## src/rtl/sblock_cfg_loader.sv

```systemverilog
// Deserialises a config bitstream into per-block words; word visible at WRITE 1 cycle after its last bit.
// Backpressure: cfg_ready drops during WRITE/IDLE; a stalled cfg_valid holds all state.
module sblock_cfg_loader #(
   parameter int N_BLK   = 4,
   parameter int SB_BITS = 18
) (
   input  logic               clk,
   input  logic               rst_n,
   input  logic               start,
   input  logic               abort,
   input  logic               cfg_valid,
   input  logic               cfg_bit,
   output logic               cfg_ready,
   output logic [SB_BITS-1:0] sb_bits,
   output logic [N_BLK-1:0]   sb_wr_en,
   output logic               busy,
   output logic               done,
   output logic               err
);

   localparam int BW = (N_BLK > 1) ? $clog2(N_BLK) : 1;
   localparam int CW = $clog2(SB_BITS);

   localparam logic [1:0] S_IDLE  = 2'd0;
   localparam logic [1:0] S_SHIFT = 2'd1;
   localparam logic [1:0] S_WRITE = 2'd2;
   localparam logic [1:0] S_CHECK = 2'd3;

   logic [1:0]    state;
   logic [BW-1:0] blk_idx;
   logic [CW-1:0] bit_cnt;
   logic          parity;
   logic          xfer;

   // Handshake and write strobes are pure state decode so an abort never truncates a WRITE cycle.
   assign cfg_ready = (state == S_SHIFT) || (state == S_CHECK);
   assign sb_wr_en  = (state == S_WRITE) ? (N_BLK'(1) << blk_idx) : '0;
   assign busy      = (state != S_IDLE);
   assign xfer      = cfg_valid && cfg_ready;

   always_ff @(posedge clk or negedge rst_n) begin
      if (!rst_n) begin
         state   <= S_IDLE;
         sb_bits <= '0;
         blk_idx <= '0;
         bit_cnt <= '0;
         parity  <= 1'b0;
         done    <= 1'b0;
         err     <= 1'b0;
      end else if (state == S_IDLE) begin
         if (start) begin
            state   <= S_SHIFT;
            done    <= 1'b0;
            err     <= 1'b0;
            blk_idx <= '0;
            bit_cnt <= '0;
            parity  <= 1'b0;
         end
      end else if (abort) begin
         state <= S_IDLE;
         err   <= 1'b1;
         done  <= 1'b0;
      end else begin
         case (state)
            S_SHIFT: begin
               if (xfer) begin
                  sb_bits <= {sb_bits[SB_BITS-2:0], cfg_bit};
                  parity  <= parity ^ cfg_bit;
                  bit_cnt <= bit_cnt + CW'(1);
                  if (bit_cnt == CW'(SB_BITS - 1)) state <= S_WRITE;
               end
            end
            S_WRITE: begin
               if (blk_idx == BW'(N_BLK - 1)) begin
                  state <= S_CHECK;
               end else begin
                  blk_idx <= blk_idx + BW'(1);
                  bit_cnt <= '0;
                  state   <= S_SHIFT;
               end
            end
            default: begin
               // Trailing parity bit: compared only, never shifted into sb_bits.
               if (xfer) begin
                  state <= S_IDLE;
                  if (cfg_bit != parity) err  <= 1'b1;
                  else                   done <= 1'b1;
               end
            end
         endcase
      end
   end

endmodule

```

## config.mk

```make
export PLATFORM = asap7
export DESIGN_NAME = sblock_cfg_loader
export DESIGN_NICKNAME = d
export VERILOG_FILES = /design/src/rtl/sblock_cfg_loader.sv
export SDC_FILE = /design/constraint.sdc
export NUM_CORES = 1
export LEC_CHECK = 0
export ABC_CLOCK_PERIOD_IN_PS = 160
export BUFFER_PORTS_ARGS = -buffer_cell BUFx2_ASAP7_75t_R
export CELL_PAD_IN_SITES_DETAIL_PLACEMENT = 0
export CELL_PAD_IN_SITES_GLOBAL_PLACEMENT = 1
export CORE_MARGIN = 0.75
export CORE_UTILIZATION = 30
export CORNER = BC
export DETAILED_ROUTE_END_ITERATION = 8
export PLACE_DENSITY = 0.59
export SETUP_SLACK_MARGIN = 50.0
export SYNTH_ARGS = -nofsm -noshare
export SYNTH_HDL_FRONTEND = slang
export SYNTH_SLANG_ARGS = --single-unit
```

## constraint.sdc

```tcl
# times in ps, capacitances in fF
create_clock -name clk -period 160 [get_ports clk]
set_input_delay 16 -clock clk [delete_from_list [all_inputs] [get_ports clk]]
set_output_delay 16 -clock clk [all_outputs]
set_load 5 [all_outputs]
```

# --- Word level (Yosys, flattened, before mapping) ---
# Cells that the tools add are included.
classes:
  add_sub_neg: 2
  mul: 0
  div: 0
  n_lt_le_gt_ge: 0
  n_eq_ne: 15
  shift: 1
  n_mux: 35
  n_bitwise: 3
  reduce_logical: 19
ops:
  columns: ["operator", "n"]
  rows:
  - ["2-to-1 mux 5 bit", 5]
  - ["2-to-1 mux 2 bit", 12]
  - ["AND reduction 4 bit", 6]
  - ["2-to-1 mux 1 bit", 15]
  - ["case mux 5 bit (2 select lines)", 1]
  - ["nonzero test 3 bit", 3]
  - ["nonzero test 2 bit", 4]
  - ["equality test 2 bit, second input constant", 3]
  - ["inequality test 3 bit, second input constant", 2]
  - ["adder 5 x 1 -> 5 bit, second input constant", 1]
  - ["equality test 5 bit, second input constant", 1]
  - ["AND reduction 5 bit", 1]
  - ["2-to-1 mux 4 bit", 1]
  - ["inequality test 2 bit, second input constant", 2]
  - ["inequality test 4 x 2 -> 1 bit, second input constant", 1]
  - ["inequality test 4 x 3 -> 1 bit, second input constant", 1]
  - ["case mux 2 bit (2 select lines)", 1]
  - ["nonzero test 4 bit", 1]
  - ["left shift 1 x 2 -> 4 bit, first input constant", 1]
  - ["inequality test 3 x 1 -> 1 bit, second input constant", 1]
  - ["inequality test 3 x 2 -> 1 bit, second input constant", 1]
  - ["adder 2 x 1 -> 2 bit, second input constant", 1]
  - ["equality test 2 x 1 -> 1 bit, second input constant", 1]
  - ["logical NOT 2 bit", 1]
  - ["7 further kinds", 8]
totals:
  reg_bits: 30
  latchBits: 0
  mem_bits_rw: 0
  mem_bits_ro: 0
  out_inout_bits: 26
  wordCells: 82
  memories: 0

# --- Depth between registers and ports, before layout ---
# Gate-level depths: netlist of the first run.
depth:
  depth_word: 7
  depth_mapped: 6
  mapped_depth_nobuf: 4

# --- Worst setup path after synthesis of the first run ---
# OpenSTA, ideal clock, no wires.
synth_path:
  path_kind: "reg2reg"
  from: "reg state[0]"
  to: "reg bit_cnt[2]"
  arrival_ps: 161.1
  setup_slack_ps: -16.0
  stages_incl_launch_ff: 6
  path_buffers: 1
  period_less_slack_ps: 176.0
  path_cell_list: "DFFASRHQNx1 -> INVx3 -> AND4x2 -> BUFx6f -> AND3x1 -> AO221x2"
synth_via:
  elab_chain_len: 5
  word_cells_on_any_way: 15
  classes_between: "eq/ne: 7; mux: 3; reduce/logical: 5"
synth_rtl:
  columns: ["item", "line", "text"]
  rows:
  - ["start: declaration", "29", "logic [1:0] state;"]
  - ["start signal: assignment", "43", "state <= S_IDLE;"]
  - ["start signal: assignment", "52", "state <= S_SHIFT;"]
  - ["start signal: assignment", "60", "state <= S_IDLE;"]
  - ["equality test 2 x 1 -> 1 bit or equality test 2 bit (tied branches)", "36", "assign cfg_ready = (state == S_SHIFT) || (state == S_CHECK);"]
  - ["logical OR 1 bit *", "36", null]
  - ["named net cfg_ready", "13", "output logic cfg_ready,"]
  - ["logical AND 1 bit *", "39", "assign xfer = cfg_valid && cfg_ready;"]
  - ["inequality test 3 x 2 -> 1 bit (no source line) *", null, null]
  - ["AND reduction 5 bit (no source line) *", null, null]
  - ["end signal: assignment", "69", "bit_cnt <= bit_cnt + CW'(1);"]
  - ["end: declaration", "31", "logic [CW-1:0] bit_cnt;"]
# The timed path passes the listed nets; every way through them passes the cells marked *. The select of a mux whose other input is x is not followed.
# A chain may end at the register's enable or synchronous reset.

# --- Worst setup path after layout of the first run ---
layout_path:
  from: "reg state[1]"
  to: "reg bit_cnt[4]"
layout_via:
  elab_chain_len: 5
  word_cells_on_any_way: 15
  classes_between: "eq/ne: 7; mux: 3; reduce/logical: 5"
layout_rtl:
  columns: ["item", "line"]
  rows:
  - ["equality test 2 x 1 -> 1 bit or equality test 2 bit (tied branches)", "36, 64"]
  - ["logical OR 1 bit", "36"]
  - ["logical AND 1 bit", "39"]
  - ["inequality test 3 x 2 -> 1 bit (no source line)", null]
  - ["AND reduction 5 bit (no source line)", null]
# Parallel ways exist; a longest one is shown, timed or not. The select of a mux whose other input is x is not followed.

==> flow_summary.yaml, run 1 <==
floorplanning:
  core_area_um2: 76.0
  overall_die_height_um: 10.3
  die_area_um2: 107
  floorplan.initialDensity_pct: 30.8
  die-width_um: 10.3
  num_rows: 32
  number_of_top_level_design_ports: 32
routing:
  drc_errors: 0
  totalWireLength_um: 481
  routed-via-count: 1852
  first_pass_iters: 3
  final_antenna_net_count: 0
  post_drt_via_cell_ratio: 5.22
  dr.first_iter.drc_count: 51
  routedWlPerCell_um: 1.35
clock_tree:
  numCtsBuffers: 5
  clockRootBuffer: "BUFx2"
  tritoncts_num_sinks: 30
  clk-insertion-delay-late_ps: 36
  h-tree-depth: 2
  tritoncts: "done"
  cts_max_path_buffers: 2
  clkTransAtPathRegs_ps: 21
layout:
  total_non_filler_cell_area_in_the_finished_layout_um2: 36.5
  most-common-layout-cells: "BUFx3, DFFASRHQNx1, TIEHIx1"
  antennaDiodeCount: 0
  syn2layout_area_growth_pct: 56.2
  final_core_utilization_pct: 48.0
  share_of_final_layout_standard_cells_stronger_than_drive_strength_1_pct: 50.9
  finish.net_count: 297
  final_common_cell: "BUFx3"
sta:
  worst-slew-pin-transition_ps: 98.6
  skew_ps: 2.87
  finalHoldViolCount: 0
  min_period_over_period_pct: 107
  fmaxAchievable_mhz: 5850
  grt_setup_unrepaired: "yes"
  setup_viol: 30
  period_needed_ps: 171
  slew_headroom_pct: 69.2
  final_critical_path_setup_slack_ps: -11.0
  finalMaxSlewViolations: 0
setup_path:
  worstPathBufferInverterCount: 2
  reg2reg_slack_ps: -11
  startpoint_type: "flip-flop"
  rr_worst_depth: 5
  path_max_fanout: 5
  required_ps: 184
  path_cells: "BUFx3 -> AND4x2 -> BUFx6f -> AND4x1 -> AO221x1"
  worstSetupEndpointType: "flip-flop"
  path_class: "flip-flop to flip-flop"
  crit_path_max_incr_delay_ps: 53
  cpMaxStageDelayCell: "DFFASRHQNx1"
  setup.worst_path.start: "state[1]$_DFFE_PN0P_"
  worst-endpoint-arrival_ps: 195
  r2r_end: "bit_cnt[4]$_DFFE_PN0P_"
  rr_startpoint: "state[1]$_DFFE_PN0P_"
  cp_num_cells: 5
  timing.critical_path.to: "bit_cnt[4]$_DFFE_PN0P_"
  path_delay_family: "simple AND/OR/NAND/NOR gates"
grt:
  grt_pass1_wl_um: 790
  grt_overflow: 0
  grt_pass1_vias: 1823
  globalRouteTotalUtil_pct: 5.64
  maximum_number_of_pins_on_one_net_before_global_route_repair: 33
logic_synthesis:
  synth-async-reset-ratio_pct: 100
  yosysUniqueCellTypes: 31
  synth-main-ff-cell: "DFFASRHQNx1"
  synth_seq_area_share_pct: 48.6
  post_synthesis_instance_area_um2: 23.4
  postSynthCellCount: 168
  ys_ff_latch: 30
  synth.avg_cell_area_um2: 0.139
  warnings_from_yosys: 1
pwr:
  irDropWorstVdd_mv: 8.89
  power.density_cell_area_nw_per_um2: 39700
  p_leak_nw: 21.6
  design_power_total_mw: 1.45
placement:
  placement.io_buffers: 31
  routabilityCongestion: 0.546
  dpl.hpwl_um: 327
  placed_cell_area_um2: 30.2
hold_path:
  holdCritPathClass: "primary input to async pin"
status:
  status: "finished with violations"
  violations: "setup timing"
flow_run:
  max_cap_viol_count: 0
==> state kept, by name, summed over array words and instances (netlist names) <==
| register | count |
|---|---|
| state | 2 |
| blk_idx | 2 |
| bit_cnt | 5 |
| parity | 1 |
| done | 1 |
| sb_bits | 18 |
| err | 1 |
==> stage by stage <==
step | hold slack, ps | std cells | worst slack [ps] | TNS (ps)
2_1_floorplan | -0.903 | 197 | -15.9 | -200
4_1_cts | 1.83 | 345 | -10.6 | -160
3_5_place_dp | 31.6 | 304 | -1.64 | -3.70
6_report | 3.00 | 355 | -11.0 | -196
5_1_grt | 2.39 | 355 | -14.1 | -276
3_3_place_gp | 31.5 | 304 | -1.38 | -1.38
==> routing by layer <==
| metal | vias up | track usage (%) | wire length [um] |
|---|---|---|---|
| M4 | 22 | 2.28 | 29 |
| M5 | 0 | 2.07 | 16 |
| M1 | 762 | - | - |
| M2 | 1010 | 12.0 | 199 |
| M7 | - | 0 | 0 |
| M3 | 58 | 11.1 | 235 |
| M6 | 0 | 0 | 0 |
==> cells by family (layout without fill, tap and decap cells) <==
logic type / after synthesis / after routing / synth area share, %
other: 1 / 30 / 0.187
buffers and inverters: 42 / 136 / 10.2
AND/OR/NAND/NOR: 52 / 52 / 20.1
AO/OA/AOI/OAI: 42 / 42 / 20.3
XOR/XNOR: 1 / 1 / 0.686
flip-flops: 30 / 30 / 48.6
==> worst min-delay path by stage <==
stage           from                      to  slack, ps  cells after the start
2_1_floorplan  rst_n  bit_cnt[0]$_DFFE_PN0P_       -0.9                      0
3_3_place_gp   abort    state[1]$_DFFE_PN0P_         31                      2
3_5_place_dp   abort    state[1]$_DFFE_PN0P_         32                      2
4_1_cts        abort    state[1]$_DFFE_PN0P_          2                      3
5_1_grt        abort    state[1]$_DFFE_PN0P_          2                      3
6_report       rst_n  sb_bits[3]$_DFFE_PN0P_          3                      2
==> worst reg2reg max path, stage by stage (launching register included) <==
cell,delay (ps)
DFFASRHQNx1,53
BUFx3,20
AND4x2,35
BUFx6f,17
AND4x1,20
AO221x1,15
==> power breakdown <==
group / total, mW / leakage (nW) / switching, mW / internal, mW
sequential: 0.453 / 3.47 / 0.0629 / 0.390
combinational: 0.824 / 17.7 / 0.378 / 0.447
clock: 0.171 / 0.419 / 0.0979 / 0.0735
total: 1.45 / 21.6 / 0.539 / 0.910
==> cells in the mapped netlist (2+ instances only) <==
| cell | number | area, um^2 |
|---|---|---|
| AND2x2 | 5 | 0.437 |
| AND3x1 | 11 | 0.962 |
| AO21x1 | 7 | 0.612 |
| AO221x1 | 4 | 0.583 |
| BUFx2 | 3 | 0.219 |
| BUFx6f | 3 | 0.437 |
| DFFASRHQNx1 | 30 | 11.4 |
| INVx1 | 32 | 1.40 |
| INVx3 | 2 | 0.146 |
| NAND2x1 | 19 | 1.66 |
| NOR2x1 | 6 | 0.525 |
| OA21x2 | 22 | 2.25 |
| OA22x2 | 2 | 0.292 |
| OR3x1 | 3 | 0.262 |
| OR4x1 | 3 | 0.306 |
==> layout make-up <==
cell class              instances  area [um^2]
flip-flops and latches         30         11.4
inverters                      35         1.71
clock buffers                   6        0.539
fillers                       432         39.5
well taps                      64         1.87
tie cells                      30         1.31
multi-input cells              95         10.2
repair buffers                 94         9.42
clock inverters                 1       0.0729
==> timing repair <==
item / in CTS / in global routing
hold buffers: 3 / 0
endpoints found under the hold margin: 32 / 0
pin swaps: 12 / 6
endpoints found under the setup margin: 56 / 56
gates resized for setup: 61 / 5
gates cloned: 0 / 0
setup buffers: 31 / 10
Power figures use the tool's default switching activity.
==> inputs of run 2 (changes only) <==
--- a/config.mk
+++ b/config.mk
@@ -9,6 +9,7 @@
 export BUFFER_PORTS_ARGS = -buffer_cell BUFx2_ASAP7_75t_R
 export CELL_PAD_IN_SITES_DETAIL_PLACEMENT = 0
 export CELL_PAD_IN_SITES_GLOBAL_PLACEMENT = 1
+export CORE_ASPECT_RATIO = 2
 export CORE_MARGIN = 0.75
 export CORE_UTILIZATION = 30
 export CORNER = BC
==> flow_summary.yaml, run 2 (synthesized netlist as in run 1, its figures left out) <==
grt:
  grt_util_m4_pct: 2.37
  global_route.usage.m3_pct: 13.3
  globalRouteTotalUtil_pct: 6.41
  global_route.usage.m2_pct: 12.7
  maximum_number_of_pins_on_one_net_before_global_route_repair: 31
  grt_overflow: 0
  top_usage_layer: "M3"
  grt_pass1_vias: 1952
  grt_pass1_wl_um: 861
clock_tree:
  tritoncts_num_sinks: 30
  clk-insertion-delay-late_ps: 41
  clkTransAtPathRegs_ps: 15
  h-tree-depth: 2
  numCtsBuffers: 5
  cts_max_path_buffers: 2
  clockRootBuffer: "BUFx4"
  tritoncts: "done"
setup_path:
  startpoint_type: "flip-flop"
  timing.critical_path.to: "sb_wr_en[0]"
  setup.worst_path.start: "state[0]$_DFFE_PN0P_"
  rr_worst_depth: 6
  reg2reg_slack_ps: -8
  path_max_fanout: 4
  required_ps: 144
  worstSetupEndpointType: "primary output"
  r2r_end: "bit_cnt[2]$_DFFE_PN0P_"
  worst-endpoint-arrival_ps: 165
  path_class: "flip-flop to primary output"
  rr_startpoint: "state[1]$_DFFE_PN0P_"
sta:
  period_needed_ps: 181
  worst-slew-pin-transition_ps: 101
  skew_ps: 2.38
  fmaxAchievable_mhz: 5540
  finalMaxSlewViolations: 0
  final_critical_path_setup_slack_ps: -20.6
  slew_headroom_pct: 68.4
  finalHoldViolCount: 0
  setup_viol: 24
  min_period_over_period_pct: 113
  grt_setup_unrepaired: "yes"
pwr:
  design_power_total_mw: 1.51
  p_leak_nw: 23.2
  irDropWorstVdd_mv: 6.43
  power.density_cell_area_nw_per_um2: 38900
routing:
  totalWireLength_um: 527
  wl_m2_um: 193
  final_antenna_net_count: 0
  wl_m3_um: 277
  routed-via-count: 1976
  drc_errors: 0
  first_pass_iters: 4
  routed-wl-m4_um: 38
  post_drt_via_cell_ratio: 5.00
  dr.first_iter.drc_count: 21
  routedWlPerCell_um: 1.33
floorplanning:
  number_of_top_level_design_ports: 32
  num_rows: 46
  core_area_um2: 77.1
  floorplan.initialDensity_pct: 30.3
  die-width_um: 7.74
  overall_die_height_um: 14.0
  die_area_um2: 108
placement:
  dpl.hpwl_um: 329
  placed_cells: 333
  placed_cell_area_um2: 31.2
  post-place-ws_ps: -1.43
  routabilityCongestion: 0.487
  placement.io_buffers: 31
layout:
  finish.net_count: 309
  final_common_cell: "BUFx3"
  layout.filler_cells: 443
  total_non_filler_cell_area_in_the_finished_layout_um2: 38.9
  antennaDiodeCount: 0
  share_of_final_layout_standard_cells_stronger_than_drive_strength_1_pct: 53.5
  largest_register_ff_count: 18
  biggestRegsByFlops: "sb_bits: 18 flops, bit_cnt: 5 flops"
  final_cell_count_without_fillers: 395
  most_flop_heavy_register: "sb_bits"
  most-common-layout-cells: "BUFx3, INVx1, DFFASRHQNx1, TIEHIx1, OA21x2"
  syn2layout_area_growth_pct: 66.5
flow_run:
  max_cap_viol_count: 0
hold_path:
  holdCritPathClass: "primary input to async pin"
status:
  violations: "setup timing"
  status: "finished with violations"
==> run 2: changes by cell type in the layout (fill, tap and decap cells not counted), moves of 2 or more <==
cell / change
BUFx2: -5
NAND2x1: -5
INVx1: +3
BUFx3: +9
BUFx4: +5
NAND2x2: +5
INVx2: -2
==> run 2: final cells by class <==
type                            instances  area [um^2]  area share [%]
Clock buffer                            6        0.685            1.76
Clock inverter                          1       0.0729           0.187
Inverter                               35         1.63            4.19
Multi-Input combinational cell         96         10.6            27.2
Sequential cell                        30         11.4            29.2
Tap cell                               92         2.68            6.89
Tie cell                               30         1.31            3.37
Timing Repair Buffer                  105         10.6            27.2
==> run 2: metal layers <==
metal  vias to the layer above  part of all wire [%]
M5                           0                   3.6
M2                        1084                    37
M3                          83                    53
M4                          20                   7.2
M6                           0                     0
M7                           -                     0
M1                         789                     -
==> run 2: power breakdown <==
group          internal, mW  switching, mW  total [mW]
logic                 0.464          0.393       0.857
registers             0.391         0.0617       0.453
clock network         0.106         0.0984       0.204
==> run 2: worst min path at each step <==
| stage | cells after the start | from | end |
|---|---|---|---|
| floorplan | 0 | rst_n | bit_cnt[0]$_DFFE_PN0P_ |
| global placement | 3 | start | done$_DFFE_PN0P_ |
| detailed placement | 3 | start | done$_DFFE_PN0P_ |
| CTS | 3 | cfg_bit | parity$_DFFE_PN0P_ |
| global route | 3 | cfg_bit | parity$_DFFE_PN0P_ |
| finish | 2 | rst_n | sb_bits[7]$_DFFE_PN0P_ |
==> run 2: timing repair <==
| action | in CTS | in global routing |
|---|---|---|
| endpoints found under the setup margin | 56 | 56 |
| pin swaps | 12 | 6 |
| setup buffers | 38 | 9 |
| resized for setup | 65 | 4 |
| hold endpoints to repair | 33 | 0 |
| gates cloned | 5 | 0 |
| hold buffers | 3 | 0 |
==> run 2: worst max-delay path: stages, from the launching register on <==
cell,delay (ps)
DFFASRHQNx1,44
BUFx3,18
BUFx6f,13
AND2x4,14
AND3x4,20
BUFx6f,13
==> run 2: stage by stage <==
step	util (%)	TNS [ps]	hold WS, ps
final	50.5	-149	0.920
after global placement	40.5	-0.379	35.3
after global routing	50.5	-264	2.19
after detailed placement	40.5	-1.97	35.4
after floorplan	-	-200	-0.903
after CTS	49.0	-124	2.59
==> inputs of run 3 (changes only) <==
--- a/config.mk
+++ b/config.mk
@@ -5,7 +5,8 @@
 export SDC_FILE = /design/constraint.sdc
 export NUM_CORES = 1
 export LEC_CHECK = 0
-export ABC_CLOCK_PERIOD_IN_PS = 160
+export ABC_AREA = 1
+export ABC_CLOCK_PERIOD_IN_PS = 150
 export BUFFER_PORTS_ARGS = -buffer_cell BUFx2_ASAP7_75t_R
 export CELL_PAD_IN_SITES_DETAIL_PLACEMENT = 0
 export CELL_PAD_IN_SITES_GLOBAL_PLACEMENT = 1
@@ -14,7 +15,7 @@
 export CORE_UTILIZATION = 30
 export CORNER = BC
 export DETAILED_ROUTE_END_ITERATION = 8
-export PLACE_DENSITY = 0.59
+export PLACE_DENSITY = 0.58
 export SETUP_SLACK_MARGIN = 50.0
 export SYNTH_ARGS = -nofsm -noshare
 export SYNTH_HDL_FRONTEND = slang
==> constraint.sdc (replaced) <==
# times in ps, capacitances in fF
create_clock -name clk -period 150 [get_ports clk]
set_input_delay 15 -clock clk [delete_from_list [all_inputs] [get_ports clk]]
set_output_delay 15 -clock clk [all_outputs]
set_load 5 [all_outputs]
==> flow_summary.yaml, run 3 <==
routing:
  wl_m2_um: 159
  dr.first_iter.drc_count: 20
  totalWireLength_um: 547
  first_pass_iters: 3
  routedWlPerCell_um: 1.32
  drc_errors: 0
  wl_m3_um: 347
  routed-via-count: 1938
  post_drt_via_cell_ratio: 4.67
  final_antenna_net_count: 0
  routed-wl-m4_um: 19
setup_path:
  worstSetupEndpointType: "primary output"
  path_class: "flip-flop to primary output"
  rr_startpoint: "state[0]$_DFFE_PN0P_"
  startpoint_type: "flip-flop"
  critical-path-top-cell-by-count: "BUFx6f"
  required_ps: 135
  path_cells: "BUFx6f -> INVx8 -> NOR2x2 -> AND3x2 -> BUFx6f"
  worst-endpoint-arrival_ps: 161
  rr_worst_depth: 8
  cpMaxStageDelayCell: "DFFASRHQNx1"
  path_max_fanout: 5
  setup.worst_path.start: "state[0]$_DFFE_PN0P_"
  crit_path_max_incr_delay_ps: 46
grt:
  grt_pass1_vias: 2004
  grt_overflow: 0
  grt_pass1_wl_um: 896
  globalRouteTotalUtil_pct: 6.11
  maximum_number_of_pins_on_one_net_before_global_route_repair: 29
hold_path:
  holdCritPathClass: "primary input to flip-flop"
  hp-start: "abort"
  hold_depth: 3
clock_tree:
  h-tree-depth: 2
  clk-insertion-delay-late_ps: 41
  clkTransAtPathRegs_ps: 15
  cts_max_path_buffers: 2
  numCtsBuffers: 5
  tritoncts_num_sinks: 30
  clockRootBuffer: "BUFx4"
  tritoncts: "done"
layout:
  biggestRegsByFlops: "sb_bits: 18 flops, bit_cnt: 5 flops"
  share_of_final_layout_standard_cells_stronger_than_drive_strength_1_pct: 46.7
  most-common-layout-cells: "BUFx3, INVx1, DFFASRHQNx1, TIEHIx1, NAND2x1"
  syn2layout_area_growth_pct: 56.1
  final_cell_count_without_fillers: 415
  largest_register_ff_count: 18
  most_flop_heavy_register: "sb_bits"
  finish.net_count: 324
  final_common_cell: "BUFx3"
  antennaDiodeCount: 0
floorplanning:
  num_rows: 48
  floorplan.initialDensity_pct: 30.6
  core_area_um2: 85.4
  die_area_um2: 119
  die-width_um: 8.10
  number_of_top_level_design_ports: 32
  overall_die_height_um: 14.7
logic_synthesis:
  synth_area_leaders: "DFFASRHQNx1, NOR2x1, NAND2x1, INVx1, AOI21x1"
  post-synth-top-count-cell: "INVx1"
  synth_seq_area_share_pct: 43.5
  synth.avg_cell_area_um2: 0.140
  synth-async-reset-ratio_pct: 100
  post_synthesis_instance_area_um2: 26.1
  warnings_from_yosys: 1
  synth-main-ff-cell: "DFFASRHQNx1"
  ys_ff_latch: 30
  synth_top_cell_area_share_pct: 43.5
  post_synth_most_frequent_cells: "INVx1, DFFASRHQNx1, NOR2x1"
  yosysUniqueCellTypes: 23
  yosysTopAreaCell: "DFFASRHQNx1"
  postSynthCellCount: 187
flow_run:
  max_cap_viol_count: 0
sta:
  min_period_over_period_pct: 117
  finalHoldViolCount: 0
  final_critical_path_setup_slack_ps: -26.1
  slew_headroom_pct: 69.0
  finalMaxSlewViolations: 0
  grt_setup_unrepaired: "yes"
  setup_viol: 36
  skew_ps: 2.79
  fmaxAchievable_mhz: 5680
  worst-slew-pin-transition_ps: 99.3
  period_needed_ps: 176
status:
  status: "finished with violations"
  violations: "setup timing"
placement:
  post-place-ws_ps: -5.81
  placement.io_buffers: 31
  dpl.hpwl_um: 411
  routabilityCongestion: 0.537
  placed_cells: 357
pwr:
  power.density_cell_area_nw_per_um2: 53800
  irDropWorstVdd_mv: 8.01
  p_leak_nw: 23.0
  design_power_total_mw: 2.20
run 3: cell types whose count changed in the layout (fill, tap and decap cells not counted), sizes merged, moves of 7 or more:
cell | previous run | this run
NOR2 | 6 | 31
OAI21 | 1 | 11
OA21 | 22 | 0
NAND3 | 0 | 8
AOI21 | 1 | 11
AND3 | 11 | 4
AO21 | 8 | 19
run 3: layer usage:
metal  vias to the layer above  share of wire, %  global-route usage (%)
M3                          51                63                    15.6
M6                           0                 0                       0
M1                         803                 -                       -
M5                           0               3.8                    2.65
M4                          21               3.5                    1.59
M7                           -                 0                       0
M2                        1063                29                    9.43
run 3: critical path, delay by kind of cell (launching register included):
kind | cells | cell delay, ps
buf+inv | 3 | 37
flops | 1 | 46
simple gates | 2 | 34
run 3: worst paths after layout:
path | endpoint | slack (ps)
setup / recovery | sb_wr_en[0] | -26
max in group asynchronous | err$_DFFE_PN0P_ | 93
min in group asynchronous | done$_DFFE_PN0P_ | 11
setup reg to reg | sb_bits[17]$_DFFE_PN0P_ | -26
hold reg to reg | parity$_DFFE_PN0P_ | 40
hold / removal | state[1]$_DFFE_PN0P_ | 2
run 3: cell families after synthesis:
kind of cell | synth area share [%]
DFF | 43.5
and+or+nand+nor | 27.6
buffers and inverters | 10.6
other | 0.167
xor gates and xnor gates | 1.23
AOI/OAI and AO/OA | 16.9
run 3: timing repair:
item	4_1_cts	5_1_grt
setup buffers	32	9
pin swaps	13	8
endpoints found under the setup margin	56	56
resized for setup	49	11
endpoints found under the hold margin	33	0
cloned	2	1
hold buffers	6	0
run 3: report_power, final:
group | total (mW) | switching, mW | internal (mW)
sequential | 0.478 | 0.0720 | 0.406
clock | 0.265 | 0.103 | 0.162
combinational | 1.45 | 0.744 | 0.709
total | 2.20 | 0.919 | 1.28
run 3: area by class of cell:
type / instances / area [um^2]
Tie cell: 30 / 1.31
Timing Repair Buffer: 101 / 9.70
Clock buffer: 8 / 0.991
Multi-Input combinational cell: 113 / 12.8
Sequential cell: 30 / 11.4
Inverter: 37 / 1.76
Fill cell: 527 / 44.6
Tap cell: 96 / 2.80
run 3: metrics by stage:
stage,hold slack (ps),TNS (ps),instance area [um^2],utilization [%]
global placement,33.0,-68.5,33.7,39.4
global route,1.73,-896,40.8,47.8
detailed placement,32.9,-96.9,33.7,39.4
floorplan,-1.90,-103,27.5,-
CTS,1.15,-671,39.3,46.1
finish,2.19,-701,40.8,47.8
